### config.mk
export PLATFORM = asap7
export DESIGN_NAME = button_step_counter
export DESIGN_NICKNAME = d
export VERILOG_FILES = /design/src/rtl/button_step_counter.sv
export SDC_FILE = /design/constraint.sdc
export NUM_CORES = 1
export LEC_CHECK = 0
export BUFFER_PORTS_ARGS = -buffer_cell BUFx2_ASAP7_75t_R
export CORE_MARGIN = 1
export CORE_UTILIZATION = 55
export CORNER = BC
export DETAILED_ROUTE_END_ITERATION = 6
export PLACE_DENSITY = 0.81
export SLEW_MARGIN = 20
export SYNTH_ARGS = -nofsm -noshare
export SYNTH_HDL_FRONTEND = slang
export SYNTH_SLANG_ARGS = --single-unit
### constraint.sdc
# times in ps, capacitances in fF
create_clock -name clk -period 310 [get_ports clk]
set_clock_uncertainty 20 [all_clocks]
set_input_delay 62 -clock clk [delete_from_list [all_inputs] [get_ports clk]]
set_output_delay 62 -clock clk [all_outputs]
set_load 2 [all_outputs]
### src/rtl/button_step_counter.sv
// button_step_counter: two raw push-buttons step a 4-bit LED count up/down.
// Each button: 2-flop synchroniser -> debounce timer -> rising-edge pulse.
// Q steps on the edge after a pulse; simultaneous up+down pulses cancel.
// Optional auto-repeat while held: define BUTTON_AUTO_REPEAT_EN.
module button_step_counter #(
  parameter int unsigned DEBOUNCE_CYCLES = 1250000,
`ifdef BUTTON_AUTO_REPEAT_EN
  parameter int unsigned HOLD_CYCLES     = 62500000,
  parameter int unsigned REPEAT_CYCLES   = 12500000,
`endif
  parameter int unsigned CNT_W           = 27
) (
  input  logic       clk,
  input  logic       reset,
  input  logic       btn_up,
  input  logic       btn_down,
  output logic [3:0] Q,
  output logic       up_pulse,
  output logic       down_pulse,
  output logic       wrap
);

`ifdef BUTTON_AUTO_REPEAT_EN
  typedef enum logic [1:0] {IDLE, HOLD_WAIT, REPEAT} btn_state_e;
  // HOLD_WAIT is entered one cycle before the initial pulse, so waiting for
  // a count of HOLD_CYCLES (not -1) spaces the first repeat exactly
  // HOLD_CYCLES after the initial pulse.
  localparam logic [CNT_W-1:0] HOLD_LAST = CNT_W'(HOLD_CYCLES);
  localparam logic [CNT_W-1:0] REP_LAST  = CNT_W'(REPEAT_CYCLES - 1);
`else
  typedef enum logic {IDLE, PRESSED} btn_state_e;
`endif

  localparam logic [CNT_W-1:0] DB_LAST = CNT_W'(DEBOUNCE_CYCLES - 1);

  // Index 0 is the up button, index 1 the down button.
  logic [1:0]       btn_raw;
  logic [1:0]       sync1_q, sync2_q;
  btn_state_e       state_q [2];
  btn_state_e       state_d [2];
  logic [CNT_W-1:0] db_tmr_q [2];
  logic [CNT_W-1:0] db_tmr_d [2];
  logic [1:0]       db_flip;
  logic [1:0]       stable;
  logic [1:0]       stable_prev_q;
  logic [1:0]       pulse_q, pulse_d;
  logic [3:0]       q_q, q_d;
  logic             wrap_q, wrap_d;
`ifdef BUTTON_AUTO_REPEAT_EN
  logic [CNT_W-1:0] rp_tmr_q [2];
  logic [CNT_W-1:0] rp_tmr_d [2];
  logic [1:0]       rpt_fire;
`endif

  assign btn_raw = {btn_down, btn_up};

  // Two-flop synchroniser: the only path from the raw buttons into logic.
  always_ff @(posedge clk or negedge reset) begin
    if (!reset) begin
      sync1_q <= '0;
      sync2_q <= '0;
    end else begin
      sync1_q <= btn_raw;
      sync2_q <= sync1_q;
    end
  end

  // Debounced (stable) level is encoded by the per-button state.
  always_comb begin
    for (int unsigned i = 0; i < 2; i++) begin
      stable[i] = (state_q[i] != IDLE);
    end
  end

  // Debounce timers and per-button state transitions.
  always_comb begin
    db_flip = '0;
`ifdef BUTTON_AUTO_REPEAT_EN
    rpt_fire = '0;
`endif
    for (int unsigned i = 0; i < 2; i++) begin
      state_d[i]  = state_q[i];
      db_tmr_d[i] = '0;
`ifdef BUTTON_AUTO_REPEAT_EN
      rp_tmr_d[i] = rp_tmr_q[i];
`endif
      if (sync2_q[i] != stable[i]) begin
        if (db_tmr_q[i] == DB_LAST) begin
          db_flip[i] = 1'b1;
        end else begin
          db_tmr_d[i] = db_tmr_q[i] + CNT_W'(1);
        end
      end
`ifdef BUTTON_AUTO_REPEAT_EN
      case (state_q[i])
        IDLE: begin
          if (db_flip[i]) begin
            state_d[i]  = HOLD_WAIT;
            rp_tmr_d[i] = '0;
          end
        end
        HOLD_WAIT: begin
          if (db_flip[i]) begin
            state_d[i]  = IDLE;
            rp_tmr_d[i] = '0;
          end else if (rp_tmr_q[i] == HOLD_LAST) begin
            state_d[i]  = REPEAT;
            rp_tmr_d[i] = '0;
            rpt_fire[i] = 1'b1;
          end else begin
            rp_tmr_d[i] = rp_tmr_q[i] + CNT_W'(1);
          end
        end
        REPEAT: begin
          if (db_flip[i]) begin
            state_d[i]  = IDLE;
            rp_tmr_d[i] = '0;
          end else if (rp_tmr_q[i] == REP_LAST) begin
            rp_tmr_d[i] = '0;
            rpt_fire[i] = 1'b1;
          end else begin
            rp_tmr_d[i] = rp_tmr_q[i] + CNT_W'(1);
          end
        end
        default: begin
          state_d[i]  = IDLE;
          rp_tmr_d[i] = '0;
        end
      endcase
`else
      case (state_q[i])
        IDLE:    if (db_flip[i]) state_d[i] = PRESSED;
        PRESSED: if (db_flip[i]) state_d[i] = IDLE;
        default: state_d[i] = IDLE;
      endcase
`endif
    end
  end

  // Per-button state, debounce timer and (optionally) repeat timer registers.
  always_ff @(posedge clk or negedge reset) begin
    if (!reset) begin
      for (int unsigned i = 0; i < 2; i++) begin
        state_q[i]  <= IDLE;
        db_tmr_q[i] <= '0;
`ifdef BUTTON_AUTO_REPEAT_EN
        rp_tmr_q[i] <= '0;
`endif
      end
    end else begin
      for (int unsigned i = 0; i < 2; i++) begin
        state_q[i]  <= state_d[i];
        db_tmr_q[i] <= db_tmr_d[i];
`ifdef BUTTON_AUTO_REPEAT_EN
        rp_tmr_q[i] <= rp_tmr_d[i];
`endif
      end
    end
  end

  // Press strobe: rising edge of the stable level, plus repeat firings.
  always_comb begin
`ifdef BUTTON_AUTO_REPEAT_EN
    pulse_d = (stable & ~stable_prev_q) | rpt_fire;
`else
    pulse_d = stable & ~stable_prev_q;
`endif
  end

  // Edge-detect history and registered strobes.
  always_ff @(posedge clk or negedge reset) begin
    if (!reset) begin
      stable_prev_q <= '0;
      pulse_q       <= '0;
    end else begin
      stable_prev_q <= stable;
      pulse_q       <= pulse_d;
    end
  end

  // Count step and wrap detection from the registered strobes.
  always_comb begin
    q_d    = q_q;
    wrap_d = 1'b0;
    case (pulse_q)
      2'b01: begin
        q_d    = q_q + 4'd1;
        wrap_d = (q_q == 4'hF);
      end
      2'b10: begin
        q_d    = q_q - 4'd1;
        wrap_d = (q_q == 4'h0);
      end
      default: ;
    endcase
  end

  // Count and wrap strobe registers.
  always_ff @(posedge clk or negedge reset) begin
    if (!reset) begin
      q_q    <= '0;
      wrap_q <= 1'b0;
    end else begin
      q_q    <= q_d;
      wrap_q <= wrap_d;
    end
  end

  assign Q          = q_q;
  assign up_pulse   = pulse_q[0];
  assign down_pulse = pulse_q[1];
  assign wrap       = wrap_q;

endmodule

---- After elaboration in Yosys (flattened, before gate mapping) ----
Index checks and enable logic that the tools add are counted.
word-level totals
  output and inout bits ................... 7
  bits of input ports ..................... 4
  register bits after elaboration ......... 69
cells by class
  reductions and logical operators ........ 2
  add/subtract/negate cells ............... 4
  muxes and demuxes ....................... 16
  bitwise gates (word level) .............. 4
  equal/unequal tests ..................... 7
operators by type and width
  cell                   count
  $mux 27                4
  $add 27x1->27 const B  2
  $eq 27x21->1 const B   2
  $mux 1                 8
  $pmux 4 s2             1
  $pmux 1 s2             3
  $add 4x1->4 const B    1
  $eq 4x4->1 const B     1
  $logic_not 4->1        1
  $sub 4x1->4 const B    1
  $and 2x2->2            1
  $eq 2x1->1 const B     1
  $eq 2x2->1 const B     1
  $ne 1x1->1             2
  $not 1->1              2
  $not 2->2              1
  $reduce_bool 2->1      1

---- Longest topological paths before layout ----
Gate-level depths: netlist of run 1.
  depth after elaboration ................. 5
  gate-level depth with buffers ........... 6
  depth with buffers taken out ............ 6

---- Worst setup path after synthesis of run 1 ----
Ideal clock, no wire load.
  path type ............................... flip-flop to flip-flop
  start ................................... reg db_tmr_q[0] (netlist name)
  end ..................................... reg db_tmr_q[26] (netlist name)
  arrival time ............................ 209.3 ps
  clock period less this slack ............ 243.9 ps
  stages on the path, launching flop included .. 6
  path slack .............................. 66.1 ps
  library setup time ...................... 14.6 ps
  cell sequence ........................... DFFASRHQNx1 OR5x1 OR4x1 OR3x1 XOR2x2 AND2x2
RTL lines
  item                               line  source
  from (decl)                        41    logic [CNT_W-1:0] db_tmr_q [2];
  from (signal, indexed assignment)  153   db_tmr_q[i] <= db_tmr_d[i];

==> results.py, run 1 <==
metrics = {
    "clock_network": {
        "clk_latency_ps": 46,
        "cts_buffer_depth": 2,
        "post_cts_resized": 0,
        "clk_pin_slew_ps": 26,
        "cts_tree": "done",
        "cts_sinks": 69,
        "cts_made_buffers": 9,
        "htreeDepth": 3,
        "cts_root_buf": "BUFx2",
    },
    "routing": {
        "drt-initial-drc-count": 96,
        "vias_per_cell": 6.84,
        "num_vias": 3189,
        "first_pass_iters": 4,
        "drc": 0,
        "final_antenna_net_count": 0,
        "wl_um": 785,
        "routedWlPerCell_um": 1.68,
    },
    "final_layout": {
        "mostFrequentLayoutCells": "DFFASRHQNx1 (69), TIEHIx1 (69), AND3x1 (35), NAND2x1 (29), INVx1 (25)",
        "area_delta_synth_final_pct": 14.9,
        "drive_above_1_share_pct": 19.8,
        "final_util_pct": 65.1,
        "nets": 399,
        "fillers": 450,
        "num_antenna_cells": 0,
    },
    "grt": {
        "grtUsageTotal_pct": 7.55,
        "grt_max_degree": 48,
        "grt_pass1_wl_mm": 1.33,
        "grt_pass1_vias": 2938,
        "overflow": 0,
    },
    "power_and_ir_drop": {
        "vdd_ir_drop_max_uv": 2830,
        "p_leak_nw": 24.0,
        "pwr-share-seq_pct": 43.2,
        "pwr-share-clk_pct": 50.2,
        "p_comb_share_pct": 6.7,
        "p_per_area_mw_per_mm2": 8090,
        "power_switching_mw": 0.143,
        "p_int_mw": 0.311,
        "swShare_pct": 31.5,
    },
    "timing": {
        "slew_viol_final": 0,
        "worst_slack_ps": 47.4,
        "finalSetupViolCount": 0,
        "min_period_ps": 263,
        "hold_violations": 0,
        "fin_crit_sh_pct": 84.7,
        "max_freq_mhz": 3810,
        "timing.hold.ws_ps": 1.25,
        "rsz0062_at_grt": "false",
        "worst_slew_pin_slew_ps": 83.4,
        "timing.setup.tns_ps": 0,
        "relSlewSlack_pct": 73.9,
    },
    "synth": {
        "ys_types": 27,
        "syn_avg_cell_area_um2": 0.160,
        "synthFlopType": "DFFASRHQNx1",
        "ys_warn_count": 1,
        "synth-seq-cells": 69,
        "synth.top_cell.area_share_pct": 53.5,
        "synth_largest_area_cell": "DFFASRHQNx1",
        "netlist_instances": 306,
        "synthArstFlopShare_pct": 100,
        "syn_area_um2": 48.9,
        "ys_top_cells_by_area": "DFFASRHQNx1 (54%), AND3x1 (6.3%), NAND2x1 (5.2%)",
        "seq_area_frac_synth_pct": 53.5,
    },
    "critical_path": {
        "critPathMaxStageDelay_ps": 60,
        "worstPathCellList": "OR5x1, OR4x1, OR3x1, XOR2x2, AND2x2",
        "critical_path_arrival_ps": 275,
        "critPathMaxFanout": 7,
        "path_buf_inv": 0,
        "cp-end-kind": "flop",
        "critPathKind": "flop to flop",
        "crit_path_start_kind": "flop",
        "cpMaxStageDelayCell": "DFFASRHQNx1",
        "crit_required_ps": 323,
        "crit_family": "simple AND/OR/NAND/NOR gates",
    },
    "worst_hold_path": {
        "hp-class": "input port to asynchronous set/reset pin",
    },
    "floorplanning": {
        "die_w_um": 11.4,
        "start_util_pct": 56.6,
        "dieArea_um2": 131,
        "core_um2": 86.3,
        "die_y_um": 11.4,
        "num_rows": 34,
        "io_pins": 11,
    },
    "status": {
        "status": "finished, final reports clean",
    },
    "placed_design": {
        "dp_hpwl_um": 558,
        "place_ws_ps": 55.7,
        "finalWeightedCongestion": 0.585,
        "portBuffers": 10,
    },
    "job": {
        "cap_violations": 0,
    },
}
## worst reg2reg max path, stage delays in order, from the launching register on
cell,delay [ps]
DFFASRHQNx1,60
OR5x1,53
OR4x1,45
OR3x1,31
XOR2x2,26
AND2x2,14
## power groups by stage
stage | clock [mW] | sequential, mW | combinational [mW]
final | 0.228 | 0.196 | 0.0304
after global routing | 0.239 | 0.196 | 0.0323
after CTS | 0.230 | 0.196 | 0.0300
after detailed placement | 0 | 0.202 | 0.0294
after global placement | 0 | 0.202 | 0.0292
after floorplan | 0 | 0.202 | 0.0203
## cell usage after synthesis, types with 4 or more instances
cell,n
DFFASRHQNx1,69
AND3x1,35
NAND2x1,29
INVx1,25
OR4x1,22
OR3x1,17
OR2x2,13
AND2x2,12
OAI21x1,11
AND4x1,9
XOR2x2,9
NOR2x1,8
AO21x1,5
AOI21x1,5
OA211x2,5
OR5x1,5
XNOR2x2,5
BUFx2,4
OA21x2,4
## routing by layer
layer	routed length, um	up-vias	global-route usage, %
M7	0	-	0
M6	0	0	0
M5	14	0	2.39
M4	74	13	1.38
M3	386	202	14.5
M2	308	1792	19.0
M1	-	1182	-
## worst paths after layout
check	end	start	cells after the start	slack [ps]
worst max register to register	db_tmr_q[26]	db_tmr_q[0]	5	47
worst max-delay path	db_tmr_q[26]	db_tmr_q[0]	5	47
worst min register to register	sync2_q[0]	sync1_q[0]	1	12
max in group asynchronous	db_tmr_q[20]	reset	2	203
worst min-delay path	db_tmr_q[51]	reset	1	1
min in group clk	sync1_q[1]	btn_down	2	5
## cell type report
cell class              count  area (um^2)  share of cell area [%]
clock buffers              13         1.43                    2.55
clock inverters             2        0.160                   0.286
inverters                  25         1.09                    1.95
multi-input cells         207         21.3                    37.9
flip-flops and latches     69         26.2                    46.6
well taps                  68         1.98                    3.53
tie cells                  69         3.02                    5.38
repair buffers             13         1.02                    1.82
## metrics by stage
step	cells	instance area, um^2	power [mW]
6_report	466	56.1	0.454
5_1_grt	466	56.1	0.468
4_1_cts	466	56.1	0.455
3_5_place_dp	449	54.4	0.232
3_3_place_gp	449	54.4	0.231
2_1_floorplan	374	51.8	0.222
## logic make-up after synthesis
| logic type | count (synthesis) | share of synthesized area (%) |
|---|---|---|
| buffers and inverters | 29 | 2.83 |
| xor gates and xnor gates | 14 | 4.60 |
| and+or+nand+nor | 158 | 30.3 |
| adders and majority gates | 1 | 0.418 |
| other | 1 | 0.0895 |
| DFF | 69 | 53.5 |
| AOI/OAI and AO/OA | 34 | 8.24 |
## state kept, by name, indices dropped and copies added (netlist names)
signal,cells
pulse_q,2
Q,4
stable_prev_q,2
db_tmr_q,54
sync2_q,2
sync1_q,2
wrap,1
stable,2
## timing repair
| action | CTS | global route |
|---|---|---|
| setup buffers | 0 | 0 |
| endpoints found under the setup margin | 0 | 0 |
| hold endpoints to repair | 2 | 0 |
| hold buffers | 2 | 0 |
Power figures use the tool's default switching activity.
==> run 2: changes to the inputs <==
--- a/config.mk
+++ b/config.mk
@@ -10,7 +10,7 @@
 export CORE_UTILIZATION = 55
 export CORNER = BC
 export DETAILED_ROUTE_END_ITERATION = 6
-export PLACE_DENSITY = 0.81
+export PLACE_DENSITY = 0.84
 export SLEW_MARGIN = 20
 export SYNTH_ARGS = -nofsm -noshare
 export SYNTH_HDL_FRONTEND = slang
==> constraint.sdc (replaced) <==
# times in ps, capacitances in fF
create_clock -name clk -period 221 [get_ports clk]
set_clock_uncertainty 20 [all_clocks]
set_input_delay 44.2 -clock clk [delete_from_list [all_inputs] [get_ports clk]]
set_output_delay 44.2 -clock clk [all_outputs]
set_load 2 [all_outputs]
==> results.py, run 2 (same netlist as run 1, synthesis figures left out) <==
metrics = {
    "critical_path": {
        "cp-end-kind": "flop",
        "crit_path_start_kind": "flop",
        "path_buf_inv": 1,
        "worstPathCellList": "OR4x1, OR4x1, BUFx3, OR3x1, NAND2x1, OA211x2",
        "critPathKind": "flop to flop",
        "critical_path_arrival_ps": 240,
        "crit_required_ps": 234,
        "critPathMaxStageDelay_ps": 52,
        "critPathMaxFanout": 5,
        "crit_family": "simple AND/OR/NAND/NOR gates",
        "cpMaxStageDelayCell": "DFFASRHQNx1",
        "path_common_cell": "OR4x1",
    },
    "grt": {
        "grt_pass1_vias": 3228,
        "grt_max_degree": 23,
        "grt_pass1_wl_mm": 1.42,
        "grtUsageTotal_pct": 8.19,
        "overflow": 0,
    },
    "timing": {
        "min_period_ps": 227,
        "fin_crit_sh_pct": 103,
        "finalSetupViolCount": 11,
        "worst_slew_pin_slew_ps": 79.9,
        "relSlewSlack_pct": 75.0,
        "worst_slack_ps": -6.42,
        "max_freq_mhz": 4400,
        "hold_violations": 0,
        "rsz0062_at_grt": "true",
        "slew_viol_final": 0,
    },
    "routing": {
        "routedWlPerCell_um": 1.58,
        "num_vias": 3490,
        "first_pass_iters": 3,
        "drc": 0,
        "drt-initial-drc-count": 94,
        "final_antenna_net_count": 0,
        "wl_um": 849,
        "vias_per_cell": 6.50,
    },
    "clock_network": {
        "clk_latency_ps": 46,
        "cts_buffer_depth": 2,
        "cts_root_buf": "BUFx2",
        "cts_tree": "done",
        "clk_pin_slew_ps": 26,
        "cts_made_buffers": 9,
        "htreeDepth": 3,
        "cts_sinks": 69,
    },
    "final_layout": {
        "area_delta_synth_final_pct": 27.7,
        "drive_above_1_share_pct": 32.4,
        "multi_input_area_um2": 21.4,
        "regArea_um2": 26.2,
        "regMostFlops": "db_tmr_q",
        "num_antenna_cells": 0,
        "largest_reg_flops": 54,
        "nets": 469,
        "fillers": 420,
        "final_util_pct": 72.3,
        "mostFrequentLayoutCells": "DFFASRHQNx1 (69), TIEHIx1 (69), BUFx3 (62), AND3x1 (35), BUFx2 (30)",
    },
    "job": {
        "cap_violations": 0,
    },
    "floorplanning": {
        "num_rows": 34,
        "core_um2": 86.3,
        "dieArea_um2": 131,
        "io_pins": 11,
        "start_util_pct": 56.6,
        "die_w_um": 11.4,
        "die_y_um": 11.4,
    },
    "power_and_ir_drop": {
        "p_comb_share_pct": 8.6,
        "p_per_area_mw_per_mm2": 10300,
        "p_int_mw": 0.440,
        "power_switching_mw": 0.203,
        "vdd_ir_drop_max_uv": 4450,
        "pwr-share-clk_pct": 49.1,
        "p_leak_nw": 33.8,
        "total_power_mw": 0.643,
        "pwr-share-seq_pct": 42.3,
        "swShare_pct": 31.6,
    },
    "placed_design": {
        "finalWeightedCongestion": 0.558,
        "portBuffers": 10,
        "dp_hpwl_um": 621,
    },
    "worst_hold_path": {
        "hp-class": "input port to asynchronous set/reset pin",
    },
    "status": {
        "violations": "negative setup slack",
        "status": "finished with violations",
    },
}
==> run 2: cell types whose count changed in the layout (fill, tap and decap cells not counted), sizes merged <==
cell and delta:
BUF +71
==> run 2: layout make-up <==
| class | instances | area share, % |
|---|---|---|
| Sequential cell | 69 | 41.9 |
| Clock inverter | 2 | 0.257 |
| Timing Repair Buffer | 83 | 11.4 |
| Multi-Input combinational cell | 207 | 34.4 |
| Tap cell | 68 | 3.18 |
| Tie cell | 69 | 4.84 |
| Inverter | 25 | 1.75 |
| Clock buffer | 14 | 2.31 |
==> run 2: power groups by stage <==
stage | clock network, mW | logic [mW] | registers [mW]
6_report | 0.316 | 0.0555 | 0.272
5_1_grt | 0.330 | 0.0588 | 0.272
4_1_cts | 0.318 | 0.0549 | 0.272
3_5_place_dp | 0 | 0.0503 | 0.281
3_3_place_gp | 0 | 0.0498 | 0.281
2_1_floorplan | 0 | 0.0285 | 0.283
==> run 2: timing repair <==
| item | CTS | global route |
|---|---|---|
| hold buffers | 9 | 0 |
| setup endpoints to repair | 20 | 16 |
| setup buffers | 5 | 4 |
| pin swaps | 8 | 5 |
| gates resized for setup | 3 | 0 |
| endpoints found under the hold margin | 23 | 0 |
==> run 2: worst paths after layout <==
kind	from	endpoint	slack, ps	depth (start not counted)
setup / recovery	db_tmr_q[31]	db_tmr_q[41]	-6	6
hold / removal	reset	db_tmr_q[46]	11	3
setup reg to reg	db_tmr_q[31]	db_tmr_q[41]	-6	6
hold reg to reg	sync1_q[0]	sync2_q[0]	11	1
max in group asynchronous	reset	db_tmr_q[3]	115	4
min in group clk	sync1_q[0]	sync2_q[0]	11	1
==> run 2: metal layers <==
layer	track usage (%)	wire, um	vias up
M1	-	-	1323
M2	19.6	314	1924
M3	16.4	432	225
M4	1.65	86	18
M5	2.71	15	0
M6	0	0	0
M7	0	0	-
==> run 2: stage by stage <==
stage          std cells  TNS, ps  hold WS [ps]  worst slack, ps  instance area, um^2
5_1_grt              537    -77.3          8.31            -10.0                 62.4
6_report             537    -33.4          10.5            -6.42                 62.4
4_1_cts              533    -28.1          9.84            -6.65                 62.1
3_3_place_gp         503    -16.9          11.0            -4.59                 59.2
3_5_place_dp         503    -32.0          11.4            -7.17                 59.2
2_1_floorplan        374     -138          7.30            -19.0                 51.9
==> run 2: worst reg2reg max path, delay by kind of cell (launching register included) <==
| family | cells | stage delay [ps] |
|---|---|---|
| simple gates | 4 | 101 |
| flops | 1 | 52 |
| buf+inv | 1 | 21 |
| compound gates | 1 | 20 |
==> run 3: changes to the inputs <==
--- a/config.mk
+++ b/config.mk
@@ -5,12 +5,13 @@
 export SDC_FILE = /design/constraint.sdc
 export NUM_CORES = 1
 export LEC_CHECK = 0
-export BUFFER_PORTS_ARGS = -buffer_cell BUFx2_ASAP7_75t_R
 export CORE_MARGIN = 1
 export CORE_UTILIZATION = 55
 export CORNER = BC
+export CTS_CLUSTER_DIAMETER = 50
 export DETAILED_ROUTE_END_ITERATION = 6
-export PLACE_DENSITY = 0.84
+export DONT_BUFFER_PORTS = 1
+export PLACE_DENSITY = 0.8
 export SLEW_MARGIN = 20
 export SYNTH_ARGS = -nofsm -noshare
 export SYNTH_HDL_FRONTEND = slang
==> constraint.sdc (replaced) <==
# times in ps, capacitances in fF
create_clock -name clk -period 290 [get_ports clk]
set_clock_uncertainty 20 [all_clocks]
set_input_delay 58 -clock clk [delete_from_list [all_inputs] [get_ports clk]]
set_output_delay 58 -clock clk [all_outputs]
set_load 2 [all_outputs]
==> results.py, run 3 (same netlist as run 1, synthesis figures left out) <==
metrics = {
    "final_layout": {
        "fin_area_um2": 55.5,
        "num_antenna_cells": 0,
        "layout.cells.non_filler": 461,
        "drive_above_1_share_pct": 18.8,
        "nets": 393,
        "area_delta_synth_final_pct": 13.6,
        "largest_reg_flops": 54,
        "mostFrequentLayoutCells": "DFFASRHQNx1 (69), TIEHIx1 (69), AND3x1 (35), NAND2x1 (29), INVx1 (25)",
        "regMostFlops": "db_tmr_q",
    },
    "power_and_ir_drop": {
        "p_per_area_mw_per_mm2": 8400,
        "pwr-share-seq_pct": 45.0,
        "power_switching_mw": 0.163,
        "swShare_pct": 34.9,
        "total_power_mw": 0.466,
        "p_comb_share_pct": 6.8,
        "p_leak_nw": 23.3,
        "vdd_ir_drop_max_uv": 3460,
        "pwr-share-clk_pct": 48.2,
        "p_int_mw": 0.303,
    },
    "critical_path": {
        "cpMaxStageDelayCell": "DFFASRHQNx1",
        "critPathMaxFanout": 7,
        "critPathMaxStageDelay_ps": 60,
        "crit_required_ps": 305,
        "critPathKind": "flop to flop",
        "cp-end-kind": "flop",
        "path_buf_inv": 0,
        "critical_path_arrival_ps": 273,
        "crit_family": "simple AND/OR/NAND/NOR gates",
        "crit_path_start_kind": "flop",
        "worstPathCellList": "OR5x1, OR4x1, OR3x1, XOR2x2, AND2x2",
    },
    "clock_network": {
        "cts_buffer_depth": 2,
        "cts_root_buf": "BUFx2",
        "cts_sinks": 69,
        "post_cts_resized": 0,
        "clk_latency_ps": 47,
        "htreeDepth": 3,
        "cts_setup_buffers": 0,
        "cts_tree": "done",
        "cts_made_buffers": 9,
        "clk_pin_slew_ps": 25,
    },
    "timing": {
        "worst_slack_ps": 32.2,
        "finalSetupViolCount": 0,
        "relSlewSlack_pct": 24.8,
        "rsz0062_at_grt": "false",
        "max_freq_mhz": 3880,
        "slew_viol_final": 0,
        "fin_crit_sh_pct": 88.9,
        "min_period_ps": 258,
        "timing.setup.tns_ps": 0,
        "worst_slew_pin_slew_ps": 241,
        "hold_violations": 0,
    },
    "routing": {
        "m3_length_um": 377,
        "wl_m2_um": 304,
        "drt-initial-drc-count": 103,
        "vias_per_cell": 7.03,
        "final_antenna_net_count": 0,
        "num_vias": 3241,
        "routedWlPerCell_um": 1.68,
        "wl_m4_um": 82,
        "drc": 0,
        "wl_um": 776,
        "first_pass_iters": 2,
    },
    "floorplanning": {
        "die_y_um": 11.4,
        "io_pins": 11,
        "die_w_um": 11.4,
        "num_rows": 34,
        "core_um2": 86.3,
        "dieArea_um2": 131,
        "start_util_pct": 56.6,
    },
    "status": {
        "status": "finished, final reports clean",
    },
    "placed_design": {
        "place_ws_ps": 36.1,
        "finalWeightedCongestion": 0.544,
        "placedCellCount": 438,
        "postPlaceCellArea_um2": 53.5,
        "portBuffers": 0,
        "dp_hpwl_um": 541,
    },
    "grt": {
        "grt_pass1_vias": 2842,
        "overflow": 0,
        "grtUsageTotal_pct": 7.49,
        "grt_pass1_wl_mm": 1.33,
        "grt_max_degree": 70,
    },
    "job": {
        "cap_violations": 0,
    },
    "worst_hold_path": {
        "hp-class": "flop to flop",
    },
}
run 3: cell types whose count changed in the layout (fill, tap and decap cells not counted), moves of 2 or more:
cell,before,now
BUFx6f,2,0
INVx3,1,3
OR3x2,2,0
OR3x1,15,17
BUFx2,30,16
BUFx3,62,0
run 3: layer usage:
layer / up-vias / part of all wire [%] / global-route usage (%)
M4: 11 / 11 / 2.04
M1: 1171 / - / -
M7: - / 0 / 0
M5: 0 / 1.4 / 1.93
M2: 1843 / 39 / 18.8
M3: 216 / 49 / 14.3
M6: 0 / 0 / 0
run 3: final cells by class:
class                           instances  area [um^2]
Clock buffer                           11         1.06
Sequential cell                        69         26.2
Tie cell                               69         3.02
Timing Repair Buffer                    7        0.510
Clock inverter                          5        0.394
Tap cell                               68         1.98
Fill cell                             443         30.8
Inverter                               25         1.09
Multi-Input combinational cell        207         21.3
run 3: power by group through the flow:
stage | registers (mW) | logic [mW] | clock network, mW
floorplan | 0.216 | 0.0217 | 0
global placement | 0.216 | 0.0227 | 0
detailed placement | 0.216 | 0.0228 | 0
CTS | 0.210 | 0.0316 | 0.226
global route | 0.210 | 0.0342 | 0.237
finish | 0.210 | 0.0319 | 0.225
run 3: path summary, 6_finish.rpt:
kind / end / start / slack (ps) / depth (start not counted)
max: db_tmr_q[26] / db_tmr_q[0] / 32 / 5
min: sync2_q[0] / sync1_q[0] / 10 / 1
max reg2reg: db_tmr_q[26] / db_tmr_q[0] / 32 / 5
min reg2reg: sync2_q[0] / sync1_q[0] / 10 / 1
max in group asynchronous: db_tmr_q[3] / reset / 165 / 1
min in group asynchronous: db_tmr_q[41] / reset / 25 / 1
run 3: repair_timing:
| item | 4_1_cts | 5_1_grt |
|---|---|---|
| endpoints found under the setup margin | 0 | 0 |
| hold buffers | 7 | 0 |
| endpoints found under the hold margin | 71 | 0 |
run 3: stage by stage:
stage,utilization (%),hold slack (ps)
5_1_grt,64.3,9.99
3_3_place_gp,62.1,11.1
3_5_place_dp,62.1,12.8
6_report,64.3,9.83
4_1_cts,64.3,9.91
2_1_floorplan,-,10.8
